**config.mk**
```make
export PLATFORM = ihp-sg13g2
export DESIGN_NAME = seg_scan_cntrl
export DESIGN_NICKNAME = d
export VERILOG_FILES = /design/src/rtl/seg_scan_cntrl.sv
export SDC_FILE = /design/constraint.sdc
export NUM_CORES = 1
export LEC_CHECK = 0
export BUFFER_PORTS_ARGS = -buffer_cell sg13g2_buf_2
export CORE_MARGIN = 20
export CORE_UTILIZATION = 58
export DETAILED_ROUTE_END_ITERATION = 10
export HOLD_SLACK_MARGIN = 0.02
export PLACE_DENSITY = 0.81
export SYNTH_ARGS = -nofsm -noshare
export SYNTH_HDL_FRONTEND = slang
export SYNTH_SLANG_ARGS = --single-unit
```
**constraint.sdc**
```tcl
create_clock -name clk -period 2.1 [get_ports clk]
set_clock_uncertainty 0.2 [all_clocks]
set_input_delay 0.105 -clock clk [delete_from_list [all_inputs] [get_ports clk]]
set_output_delay 0.105 -clock clk [all_outputs]
set_load 0.005 [all_outputs]
```
**src/rtl/seg_scan_cntrl.sv**
```systemverilog
// Multiplexed seven-segment scan controller: steps a latched snapshot of digit codes
// across NUM_DIGITS active-low anodes with a programmable dwell and blanking guard.
module seg_scan_cntrl #(
    parameter int NUM_DIGITS = 4,
    parameter int PRESCALE   = 50000,
    parameter int GUARD      = 2
) (
    input  logic                    clk,
    input  logic                    reset,
    input  logic                    scan_en,
    input  logic [3*NUM_DIGITS-1:0] digits_in,
    input  logic [NUM_DIGITS-1:0]   digit_en_in,
    input  logic                    load,
    output logic [2:0]              code_out,
    output logic                    blank_out,
    output logic [NUM_DIGITS-1:0]   an_n,
    output logic [2:0]              digit_idx,
    output logic                    frame_done,
    output logic                    ld_ack
);

    localparam int CNT_MAX = (PRESCALE > GUARD) ? PRESCALE : GUARD;
    localparam int CNT_W   = $clog2(CNT_MAX + 1);
    localparam logic [CNT_W-1:0] SCAN_LAST  = CNT_W'(PRESCALE - 1);
    localparam logic [CNT_W-1:0] GUARD_LAST = (GUARD > 0) ? CNT_W'(GUARD - 1) : '0;
    localparam logic [2:0]       IDX_LAST   = 3'(NUM_DIGITS - 1);

    typedef enum logic [1:0] {
        ST_IDLE,
        ST_SCAN,
        ST_GUARD
    } state_t;

    state_t                  state_q, state_d;
    logic [CNT_W-1:0]        cnt_q, cnt_d;
    logic [2:0]              idx_q, idx_d;
    logic                    pending_q, pending_d;
    logic [3*NUM_DIGITS-1:0] snap_q, snap_d;
    logic [NUM_DIGITS-1:0]   snap_en_q, snap_en_d;
    logic [2:0]              code_q, code_d;
    logic                    blank_q, blank_d;
    logic [NUM_DIGITS-1:0]   an_n_q, an_n_d;
    logic                    frame_done_q, ld_ack_q;
    logic                    advance, wrap, commit;

    always_comb begin
        state_d = state_q;
        cnt_d   = cnt_q;
        idx_d   = idx_q;
        advance = 1'b0;
        if (!scan_en) begin
            state_d = ST_IDLE;
            cnt_d   = '0;
            idx_d   = '0;
        end else begin
            case (state_q)
                ST_IDLE: begin
                    state_d = ST_SCAN;
                    cnt_d   = '0;
                    idx_d   = '0;
                end
                ST_SCAN: begin
                    if (cnt_q == SCAN_LAST) begin
                        cnt_d = '0;
                        if (GUARD == 0) advance = 1'b1;
                        else            state_d = ST_GUARD;
                    end else begin
                        cnt_d = cnt_q + 1'b1;
                    end
                end
                ST_GUARD: begin
                    if (cnt_q == GUARD_LAST) begin
                        cnt_d   = '0;
                        state_d = ST_SCAN;
                        advance = 1'b1;
                    end else begin
                        cnt_d = cnt_q + 1'b1;
                    end
                end
                default: begin
                    state_d = ST_IDLE;
                    cnt_d   = '0;
                    idx_d   = '0;
                end
            endcase
        end
        wrap = advance && (idx_q == IDX_LAST);
        if (advance) idx_d = wrap ? 3'd0 : idx_q + 3'd1;
    end

    // A pending request commits on any idle edge; while scanning only at the frame wrap,
    // where a same-cycle load also commits so the display never tears mid-frame.
    always_comb begin
        commit    = (pending_q && (state_q == ST_IDLE)) || ((pending_q || load) && wrap);
        pending_d = commit ? 1'b0 : (pending_q || load);
        snap_d    = commit ? digits_in   : snap_q;
        snap_en_d = commit ? digit_en_in : snap_en_q;

        code_d  = code_q;
        an_n_d  = '1;
        blank_d = 1'b1;
        case (state_d)
            ST_IDLE: code_d = 3'd0;
            ST_SCAN: begin
                for (int i = 0; i < NUM_DIGITS; i++) begin
                    if (idx_d == 3'(i)) begin
                        code_d    = snap_d[3*i +: 3];
                        an_n_d[i] = ~snap_en_d[i];
                        blank_d   = ~snap_en_d[i];
                    end
                end
            end
            default: code_d = code_q;
        endcase
    end

    always_ff @(posedge clk) begin
        if (reset) begin
            state_q      <= ST_IDLE;
            cnt_q        <= '0;
            idx_q        <= '0;
            pending_q    <= 1'b0;
            snap_q       <= '0;
            snap_en_q    <= '0;
            code_q       <= 3'd0;
            blank_q      <= 1'b1;
            an_n_q       <= '1;
            frame_done_q <= 1'b0;
            ld_ack_q     <= 1'b0;
        end else begin
            state_q      <= state_d;
            cnt_q        <= cnt_d;
            idx_q        <= idx_d;
            pending_q    <= pending_d;
            snap_q       <= snap_d;
            snap_en_q    <= snap_en_d;
            code_q       <= code_d;
            blank_q      <= blank_d;
            an_n_q       <= an_n_d;
            frame_done_q <= wrap;
            ld_ack_q     <= commit;
        end
    end

    assign code_out   = code_q;
    assign blank_out  = blank_q;
    assign an_n       = an_n_q;
    assign digit_idx  = idx_q;
    assign frame_done = frame_done_q;
    assign ld_ack     = ld_ack_q;

endmodule

```
==> impl_metrics.ini, run 1 <==
[timing]
setup_viol = 0
final.min_clock_period_ns = 1.969
timing_hold_violations_final = 0
timing_worst_slew_pin_value_ns = 0.2782
finalMaxSlewViolations = 0
relative_max_transition_margin_pct = 88.90
tns_ns = 0
share_of_the_cycle_needed_by_the_critical_path_after_routing_pct = 93.76
rsz0062_at_grt = no
setup_ws_ns = 0.1311
drv_fanout = 0
hold_ws_ns = 0.1046
fmax_mhz = 507.9

[synth]
synth_top_area_share_pct = 50.12
yosys.area.top_type = sg13g2_dfrbpq_1
syn-mean-instance-area_um2 = 17.51
synth.distinct_cells = 35
simple_gate_portion_of_the_synthesized_area_pct = 27.80
combinational_family_with_the_most_area_after_synthesis = simple AND/OR/NAND/NOR gates
muxShareOfSynthArea_pct = 5.143
yosys-top-cells-area = sg13g2_dfrbpq_1, sg13g2_nor2_1, sg13g2_xor2_1
yosysSeqAreaShare_pct = 50.12
synth-warning-count = 1
dominantRegCellSynth = sg13g2_dfrbpq_1
yosys_register_bits = 48
synthMostInstantiatedCell = sg13g2_dfrbpq_1
post_synth_instance_area_um2 = 4692
synth_compound_area_share_pct = 7.190
synth_cells = 268
synth.top_cells.by_count = sg13g2_dfrbpq_1, sg13g2_nor2_1, sg13g2_nand2_1, sg13g2_a21oi_1, sg13g2_and2_1
post_synth_xor_area_fraction_pct = 4.950

[worst_setup_path]
worstPathRequired_ns = 2.00
timing.rr.start = state_q[1]
crit_path_max_fanout = 8
crit_path_end_kind = register
critPathSlowestCell = sg13g2_dlygate4sd3_1
arrival_ns = 1.86
cpPeakStageDelay_ns = 0.35
timing.critical_path.max_delay_family = simple AND/OR/NAND/NOR gates
worst_setup_path_start_kind = input pin
worst_path_most_repeated_cell = sg13g2_nand3_1
worst-path-buf-inv = 3
crit_start = scan_en
critical_path.cell_chain = dlygate4sd3_1 -> buf_2 -> nand2_1 -> nor4_1 -> nand3_1 -> and2_1 -> buf_1 -> mux2_1 -> a22oi_1 -> nand3_1
timing_worst_setup_path_type = in -> reg
setup.reg_to_reg.worst_slack_ns = 0.14

[cells_and_area]
final_util_pct = 73.33
fill_cells = 354
num_antenna_cells = 0
fin_cells = 380
stdcell_area_um2 = 5723
share_of_final_layout_standard_cells_stronger_than_drive_strength_1_pct = 12.63
layout-area-overhead-vs-synth_pct = 21.96
nNetsFinal = 402

[die]
die_x_um = 129.9
initial_utilization_pct = 60.13
core.rowCount = 23
number_of_tap_cells_inserted = 0
io-pin-count = 33
die_y_um = 129.9
coreArea_um2 = 7804
fp.dieArea_um2 = 16880

[run]
maxCapViolCount = 0

[detailed_routing]
dr.pass1.iters = 4
routed_wirelength_um = 8482
detailroute.via_count = 2188
route.detailed.vias_per_inst = 5.758
wl_per_cell_um = 22.32
drt.antenna.violating_nets = 0
initialDrtViolationCount = 120
drc = 0

[status]
outcome = finished clean

[pwr]
leakage_nw = 161.9
power.total_mw = 1.723
power.density_cell_area_nw_per_um2 = 301.1
ir_drop_uv = 2821

[placement]
numPortBuffers = 32
place_worst_setup_slack_ns = 0.1839
hpwlAfterDp_um = 6419
placedCellCount = 351
placed_cell_area_um2 = 5265
gp_routability_congestion = 0.5168

[global_route]
maximum_number_of_pins_on_one_net_before_global_route_repair = 9
grt_antenna_before_repair = 0
grt_pass1_vias = 2239
globalRoute.totalOverflow = 0
wire_length_of_the_first_global_routing_pass_um = 13690
grtUsageTotal_pct = 7.089

[clock_tree]
cts.repair.resized = 0
post_cts.repair.setup_buffers = 0
ctsLongestPathBuffers = 2
clock_sinks = 48
cts_hold_buffers = 20
cts-root-buf = sg13g2_buf_4
cts.clk_slew.worst_paths_ns = 0.04
clock_latency_ns = 0.23
clock_tree_from_tritoncts = built
ctsHtreeMaxLevel = 3
cts_buffers = 9

[hold_path]
timing.hold.worst.class = reg -> reg
min-delay-start = snap_q[3]
==> where the power goes <==
| part | internal (mW) | switching [mW] |
|---|---|---|
| Combinational | 0.0656 | 0.0583 |
| Clock | 0.157 | 0.186 |
| Sequential | 1.25 | 0.00716 |
| Total | 1.47 | 0.252 |
==> routing by layer <==
metal / vias up / track usage, % / wire (um)
Metal5: - / 0 / 4
Metal4: 2 / 0.2215 / 275
Metal3: 69 / 10.97 / 3708
Metal2: 973 / 18.13 / 4493
Metal1: 1144 / - / -
==> sequential cells by signal, indices dropped and copies added, names as in the netlist, 2 cells and up <==
signal / flops
an_n: 4
cnt_q: 16
code_out: 3
digit_idx: 3
snap_en_q: 4
snap_q: 12
state_q: 2
==> final timing paths <==
path,end,cells after the start
setup / recovery,code_out[1],10
hold / removal,snap_q[3],2
setup reg to reg,code_out[1],8
hold reg to reg,snap_q[3],2
==> cells by family (layout without fill, tap and decap cells) <==
family,after synthesis,count (layout)
muxes,10,10
xor gates and xnor gates,16,16
buffers and inverters,21,86
and+or+nand+nor,139,139
DFF,48,48
other,1,48
AOI/OAI and AO/OA,33,33
==> placed cells by master, fill, tap and decap left out <==
master and n:
sg13g2_a21o_1 1, sg13g2_a21oi_1 16, sg13g2_a21oi_2 3, sg13g2_a221oi_1 2
sg13g2_a22oi_1 4, sg13g2_and2_1 15, sg13g2_and3_1 7, sg13g2_and4_1 6
sg13g2_buf_1 13, sg13g2_buf_2 32, sg13g2_buf_4 9, sg13g2_dfrbpq_1 48
sg13g2_dlygate4sd3_1 20, sg13g2_inv_1 12, sg13g2_mux2_1 7, sg13g2_mux4_1 3
sg13g2_nand2_1 21, sg13g2_nand2b_1 11, sg13g2_nand3_1 12, sg13g2_nand3b_1 1
sg13g2_nand4_1 9, sg13g2_nor2_1 31, sg13g2_nor2b_1 5, sg13g2_nor3_1 4
sg13g2_nor3_2 2, sg13g2_nor4_1 3, sg13g2_nor4_2 2, sg13g2_o21ai_1 7
sg13g2_or2_1 7, sg13g2_or3_1 1, sg13g2_or4_1 2, sg13g2_tiehi 48
sg13g2_xnor2_1 5, sg13g2_xor2_1 11
==> cell type report <==
cell class	instances	area [um2]	share of cell area (%)
inverter	12	65.32	1.141
sequential	48	2351	41.09
tie	48	348.4	6.088
timing repair buffer	65	711.2	12.43
multi-input combinational	198	2116	36.97
clock buffer	9	130.6	2.283
==> worst min-delay path, stage by stage, from the launching register on <==
cell and delay, ns:
sg13g2_dfrbpq_1 0.19, sg13g2_nand2_1 0.04, sg13g2_a21oi_1 0.05
Note: power is estimated with default switching activity, not from simulation.
==> run 2: changes to the inputs <==
BUFFER_PORTS_ARGS = -buffer_cell sg13g2_buf_4   (was -buffer_cell sg13g2_buf_2)
CORE_MARGIN = not set   (was 20)
==> run 2 against run 1 <==
Compared with the run above:
- first-iteration DRC count rose by 58%
- worst setup slack improved by 0.078 ns
- largest power group unchanged
- highest routed layer is now Metal4
- largest cell class unchanged
- sequential share of layout area fell by 1.0 points
==> impl_metrics.ini, run 2 (synthesis results as in run 1) <==
[status]
outcome = finished clean

[cells_and_area]
layout-area-overhead-vs-synth_pct = 25.02
final_cell_mix = sg13g2_dfrbpq_1, sg13g2_tiehi, sg13g2_buf_4
stdcell_area_um2 = 5866
max_flop_register = cnt_q
largest_register_ff_count = 16
num_antenna_cells = 0
nNetsFinal = 399
share_of_final_layout_standard_cells_stronger_than_drive_strength_1_pct = 12.73
largest_registers = cnt_q: 16 flops, snap_q: 12 flops

[hold_path]
min-delay-start = snap_q[3]
holdPathEnd = snap_q[3]
timing.hold.worst.class = reg -> reg
worst_hold_path.num_cells = 2

[global_route]
grt_pass1_vias = 2239
grtUsageTotal_pct = 8.070
maximum_number_of_pins_on_one_net_before_global_route_repair = 9
globalRoute.totalOverflow = 0
wire_length_of_the_first_global_routing_pass_um = 13940
grt_antenna_before_repair = 0

[placement]
numPortBuffers = 32
placed_cell_area_um2 = 5425
hpwlAfterDp_um = 6469
gp_routability_congestion = 0.5188

[die]
die_y_um = 124.9
coreArea_um2 = 7762
die_x_um = 124.9
initial_utilization_pct = 60.45
fp.dieArea_um2 = 15610
core.rowCount = 23
number_of_tap_cells_inserted = 0
io-pin-count = 33

[worst_setup_path]
timing_worst_setup_path_type = reg -> reg
timing.rr.start = cnt_q[10]
crit_path_end_kind = register
cpPeakStageDelay_ns = 0.28
critical_path.cell_chain = nor4_2 -> and2_1 -> nand3_1 -> and2_1 -> buf_1 -> mux2_1 -> a22oi_1 -> nand3_1
worst_r2r_endpoint = code_out[0]
setup.reg_to_reg.worst_slack_ns = 0.21
crit_path_max_fanout = 8
arrival_ns = 1.80
worstRegToRegCells = 8
worst_setup_path_start_kind = register
critPathSlowestCell = sg13g2_nor4_2
worstPathRequired_ns = 2.01

[timing]
tns_ns = 0
final.min_clock_period_ns = 1.891
drv_fanout = 0
rsz0062_at_grt = no
share_of_the_cycle_needed_by_the_critical_path_after_routing_pct = 90.06
finalMaxSlewViolations = 0
fmax_mhz = 528.7
relative_max_transition_margin_pct = 87.66
timing_worst_slew_pin_value_ns = 0.3095
timing_hold_violations_final = 0
setup_viol = 0

[detailed_routing]
drt.antenna.violating_nets = 0
route.detailed.vias_per_inst = 5.708
routed_wirelength_um = 8499
detailroute.via_count = 2152
wl_per_cell_um = 22.54
dr.pass1.iters = 4
highest_layer = Metal4
initialDrtViolationCount = 190
drc = 0
route.metal4.wl_um = 266
metal3WireLength_um = 3697
wl_metal2_um = 4534

[run]
maxCapViolCount = 0

[pwr]
power.density_cell_area_nw_per_um2 = 295.4
leakage_nw = 156.1
ir_drop_uv = 4264

[clock_tree]
cts.clk_slew.worst_paths_ns = 0.05
clock_sinks = 48
clock_tree_from_tritoncts = built
post_cts.repair.setup_buffers = 0
cts.repair.resized = 0
clock_latency_ns = 0.23
cts_buffers = 9
ctsHtreeMaxLevel = 3
ctsLongestPathBuffers = 2
cts-root-buf = sg13g2_buf_4
[run 2: cell count changes in the layout (fill, tap and decap cells not counted)]
cell / before / now
sg13g2_buf_2: 32 / 0
sg13g2_buf_1: 13 / 11
sg13g2_buf_4: 9 / 41
sg13g2_dlygate4sd3_1: 20 / 19
[run 2: power breakdown]
group          internal, mW  switching, mW  total (mW)
Combinational        0.0735         0.0595       0.133
Sequential             1.25        0.00701        1.26
Clock                 0.158          0.187       0.344
Total                  1.48          0.253        1.73
[run 2: cell type report]
type | instances | area (um2)
clock buffers | 9 | 130.6
inverters | 12 | 65.32
flip-flops and latches | 48 | 2351
multi-input cells | 198 | 2116
repair buffers | 62 | 854.6
fillers | 334 | 1896
tie cells | 48 | 348.4
[run 2: critical path, delay by kind of cell, from the launching register on]
kind / cells / cell delay (ns)
flip-flops: 1 / 0.22
AO/OA/AOI/OAI: 1 / 0.10
multiplexers: 1 / 0.16
buffers and inverters: 1 / 0.17
AND/OR/NAND/NOR: 5 / 0.91
[run 2: how the worst max path moves through the flow]
stage,from,end,slack [ns],cells after the start
2_1_floorplan,cnt_q[1],code_out[0],0.40,9
3_3_place_gp,cnt_q[1],code_out[1],0.28,7
3_5_place_dp,cnt_q[10],code_out[0],0.25,8
4_1_cts,cnt_q[10],code_out[1],0.21,8
5_1_grt,cnt_q[10],blank_out,0.05,8
6_report,cnt_q[10],code_out[0],0.21,8
[run 2: per-stage QoR]
stage          utilization, %  worst slack (ns)  hold WS, ns  std cells  power [mW]
3_3_place_gp            69.89            0.2763      0.07422        349       1.376
2_1_floorplan               -            0.3996     -0.04228        315       1.344
6_report                75.57            0.2086       0.1034        377       1.733
4_1_cts                 75.57            0.2101       0.1036        377       1.737
3_5_place_dp            69.89            0.2467      0.07833        349       1.378
5_1_grt                 75.57           0.05220       0.1227        377       1.785
[run 2: what timing repair did]
action                     in CTS  in global routing
setup endpoints to repair       0                  0
hold buffers                   19                  0
hold endpoints to repair       29                  0
[run 2: per-layer routing]
metal   global-route usage, %  up-vias
Metal5                      0        -
Metal4                      0        0
Metal3                  12.30       55
Metal2                  21.11      956
Metal1                      -     1141
==> run 3: changes to the inputs <==
==> constraint.sdc (replaced) <==
create_clock -name clk -period 2.1 [get_ports clk]
set_clock_uncertainty 0.2 [all_clocks]
set_input_delay 0.315 -clock clk [delete_from_list [all_inputs] [get_ports clk]]
set_output_delay 0.315 -clock clk [all_outputs]
set_load 0.005 [all_outputs]
==> run 3 against run 2 <==
Compared with the run above:
- first-iteration DRC count shrank 48%
- clock-buffer cell count stayed put
- cell area fell by 5.3%
- total power down 1.2%
- clock power grew 1%
- sequential power about the same
- global-route usage decreased by 0.72 points
- critical path depth increased by 1
- critical path type unchanged
- largest power group unchanged
- highest routed layer unchanged
==> impl_metrics.ini, run 3 (synthesis results as in run 1) <==
[worst_setup_path]
arrival_ns = 1.81
worst_setup_path_start_kind = register
worstRegToRegCells = 9
worstPathRequired_ns = 2.00
timing_worst_setup_path_type = reg -> reg
crit_path_end_kind = register
crit_path_max_fanout = 8

[die]
number_of_tap_cells_inserted = 0
die_x_um = 124.9
die_y_um = 124.9
io-pin-count = 33
coreArea_um2 = 7762
core.rowCount = 23
fp.dieArea_um2 = 15610
initial_utilization_pct = 60.45

[detailed_routing]
dr.pass1.iters = 4
wl_per_cell_um = 21.66
route.metal4.wl_um = 154
detailroute.via_count = 2044
routed_wirelength_um = 7753
drc = 0
wl_metal2_um = 4036
drt.antenna.violating_nets = 0
initialDrtViolationCount = 99
route.detailed.vias_per_inst = 5.709
metal3WireLength_um = 3562

[hold_path]
worst_hold_path.num_cells = 2
timing.hold.worst.class = in -> reg

[run]
maxCapViolCount = 0

[cells_and_area]
fill_cells = 355
share_of_final_layout_standard_cells_stronger_than_drive_strength_1_pct = 13.41
largest_register_ff_count = 16
largest_registers = cnt_q: 16 flops, snap_q: 12 flops
final_util_pct = 71.58
final_cell_mix = sg13g2_dfrbpq_1, sg13g2_tiehi, sg13g2_buf_4
layout-area-overhead-vs-synth_pct = 18.41
nNetsFinal = 380
stdcell_area_um2 = 5556
max_flop_register = cnt_q
num_antenna_cells = 0

[timing]
drv_fanout = 0
relative_max_transition_margin_pct = 88.46
rsz0062_at_grt = no
timing_worst_slew_pin_value_ns = 0.2894
tns_ns = 0
setup_viol = 0
share_of_the_cycle_needed_by_the_critical_path_after_routing_pct = 90.80
hold_ws_ns = 0.04190
timing_hold_violations_final = 0
fmax_mhz = 524.4
finalMaxSlewViolations = 0
final.min_clock_period_ns = 1.907

[clock_tree]
post_cts.repair.setup_buffers = 0
cts-root-buf = sg13g2_buf_4
ctsHtreeMaxLevel = 3
cts.clk_slew.worst_paths_ns = 0.05
cts_hold_buffers = 0
ctsLongestPathBuffers = 2
clock_tree_from_tritoncts = built
clock_sinks = 48
clock_latency_ns = 0.23
cts_buffers = 9
cts.repair.resized = 0

[status]
outcome = finished clean

[placement]
placed_cell_area_um2 = 5425
hpwlAfterDp_um = 6254
numPortBuffers = 32
gp_routability_congestion = 0.4726

[global_route]
wire_length_of_the_first_global_routing_pass_um = 12840
grtUsageTotal_pct = 7.349
grt_antenna_before_repair = 0
maximum_number_of_pins_on_one_net_before_global_route_repair = 9
globalRoute.totalOverflow = 0
grt_pass1_vias = 2117

[pwr]
ir_drop_uv = 1911
power.density_cell_area_nw_per_um2 = 308.0
power.total_mw = 1.711
leakage_nw = 167.1
## run 3: final cells by class
type | instances | area (um2) | share of cell area, %
inverter | 12 | 65.32 | 1.176
timing repair buffer | 43 | 544.3 | 9.798
multi-input combinational | 198 | 2116 | 38.08
tie | 48 | 348.4 | 6.270
sequential | 48 | 2351 | 42.33
clock buffer | 9 | 130.6 | 2.351
## run 3: layer usage
layer   global-route usage (%)  part of all wire, %  up-vias
Metal1                       -                    -     1102
Metal2                   18.73                   52      909
Metal3                   11.57                   46       33
Metal4                       0                  2.0        0
Metal5                       0                    0        -
## run 3: power breakdown
part           internal [mW]  switching (mW)  total [mW]
clock network          0.158           0.190       0.348
registers               1.25         0.00713        1.26
logic                 0.0551          0.0531       0.108
total                   1.46           0.250        1.71
## run 3: worst paths after layout
kind / slack [ns] / startpoint / endpoint
setup / recovery: 0.19 / cnt_q[1] / snap_q[3]
hold / removal: 0.04 / reset / digit_idx[1]
setup reg to reg: 0.19 / cnt_q[1] / snap_q[3]
hold reg to reg: 0.10 / snap_q[0] / snap_q[0]
## run 3: metrics by stage
stage / worst slack (ns) / cells
after floorplan: 0.3996 / 315
after global placement: 0.2725 / 349
after detailed placement: 0.1900 / 349
after CTS: 0.1953 / 358
after global routing: 0.05835 / 358
final: 0.1932 / 358
## run 3: critical path: stages (launching register included)
cell	delay [ns]
sg13g2_dfrbpq_1	0.22
sg13g2_nor4_2	0.21
sg13g2_and4_1	0.29
sg13g2_nand3_1	0.14
sg13g2_and2_1	0.11
sg13g2_buf_1	0.15
sg13g2_buf_1	0.12
sg13g2_buf_1	0.13
sg13g2_nand2b_1	0.11
sg13g2_a21oi_1	0.08
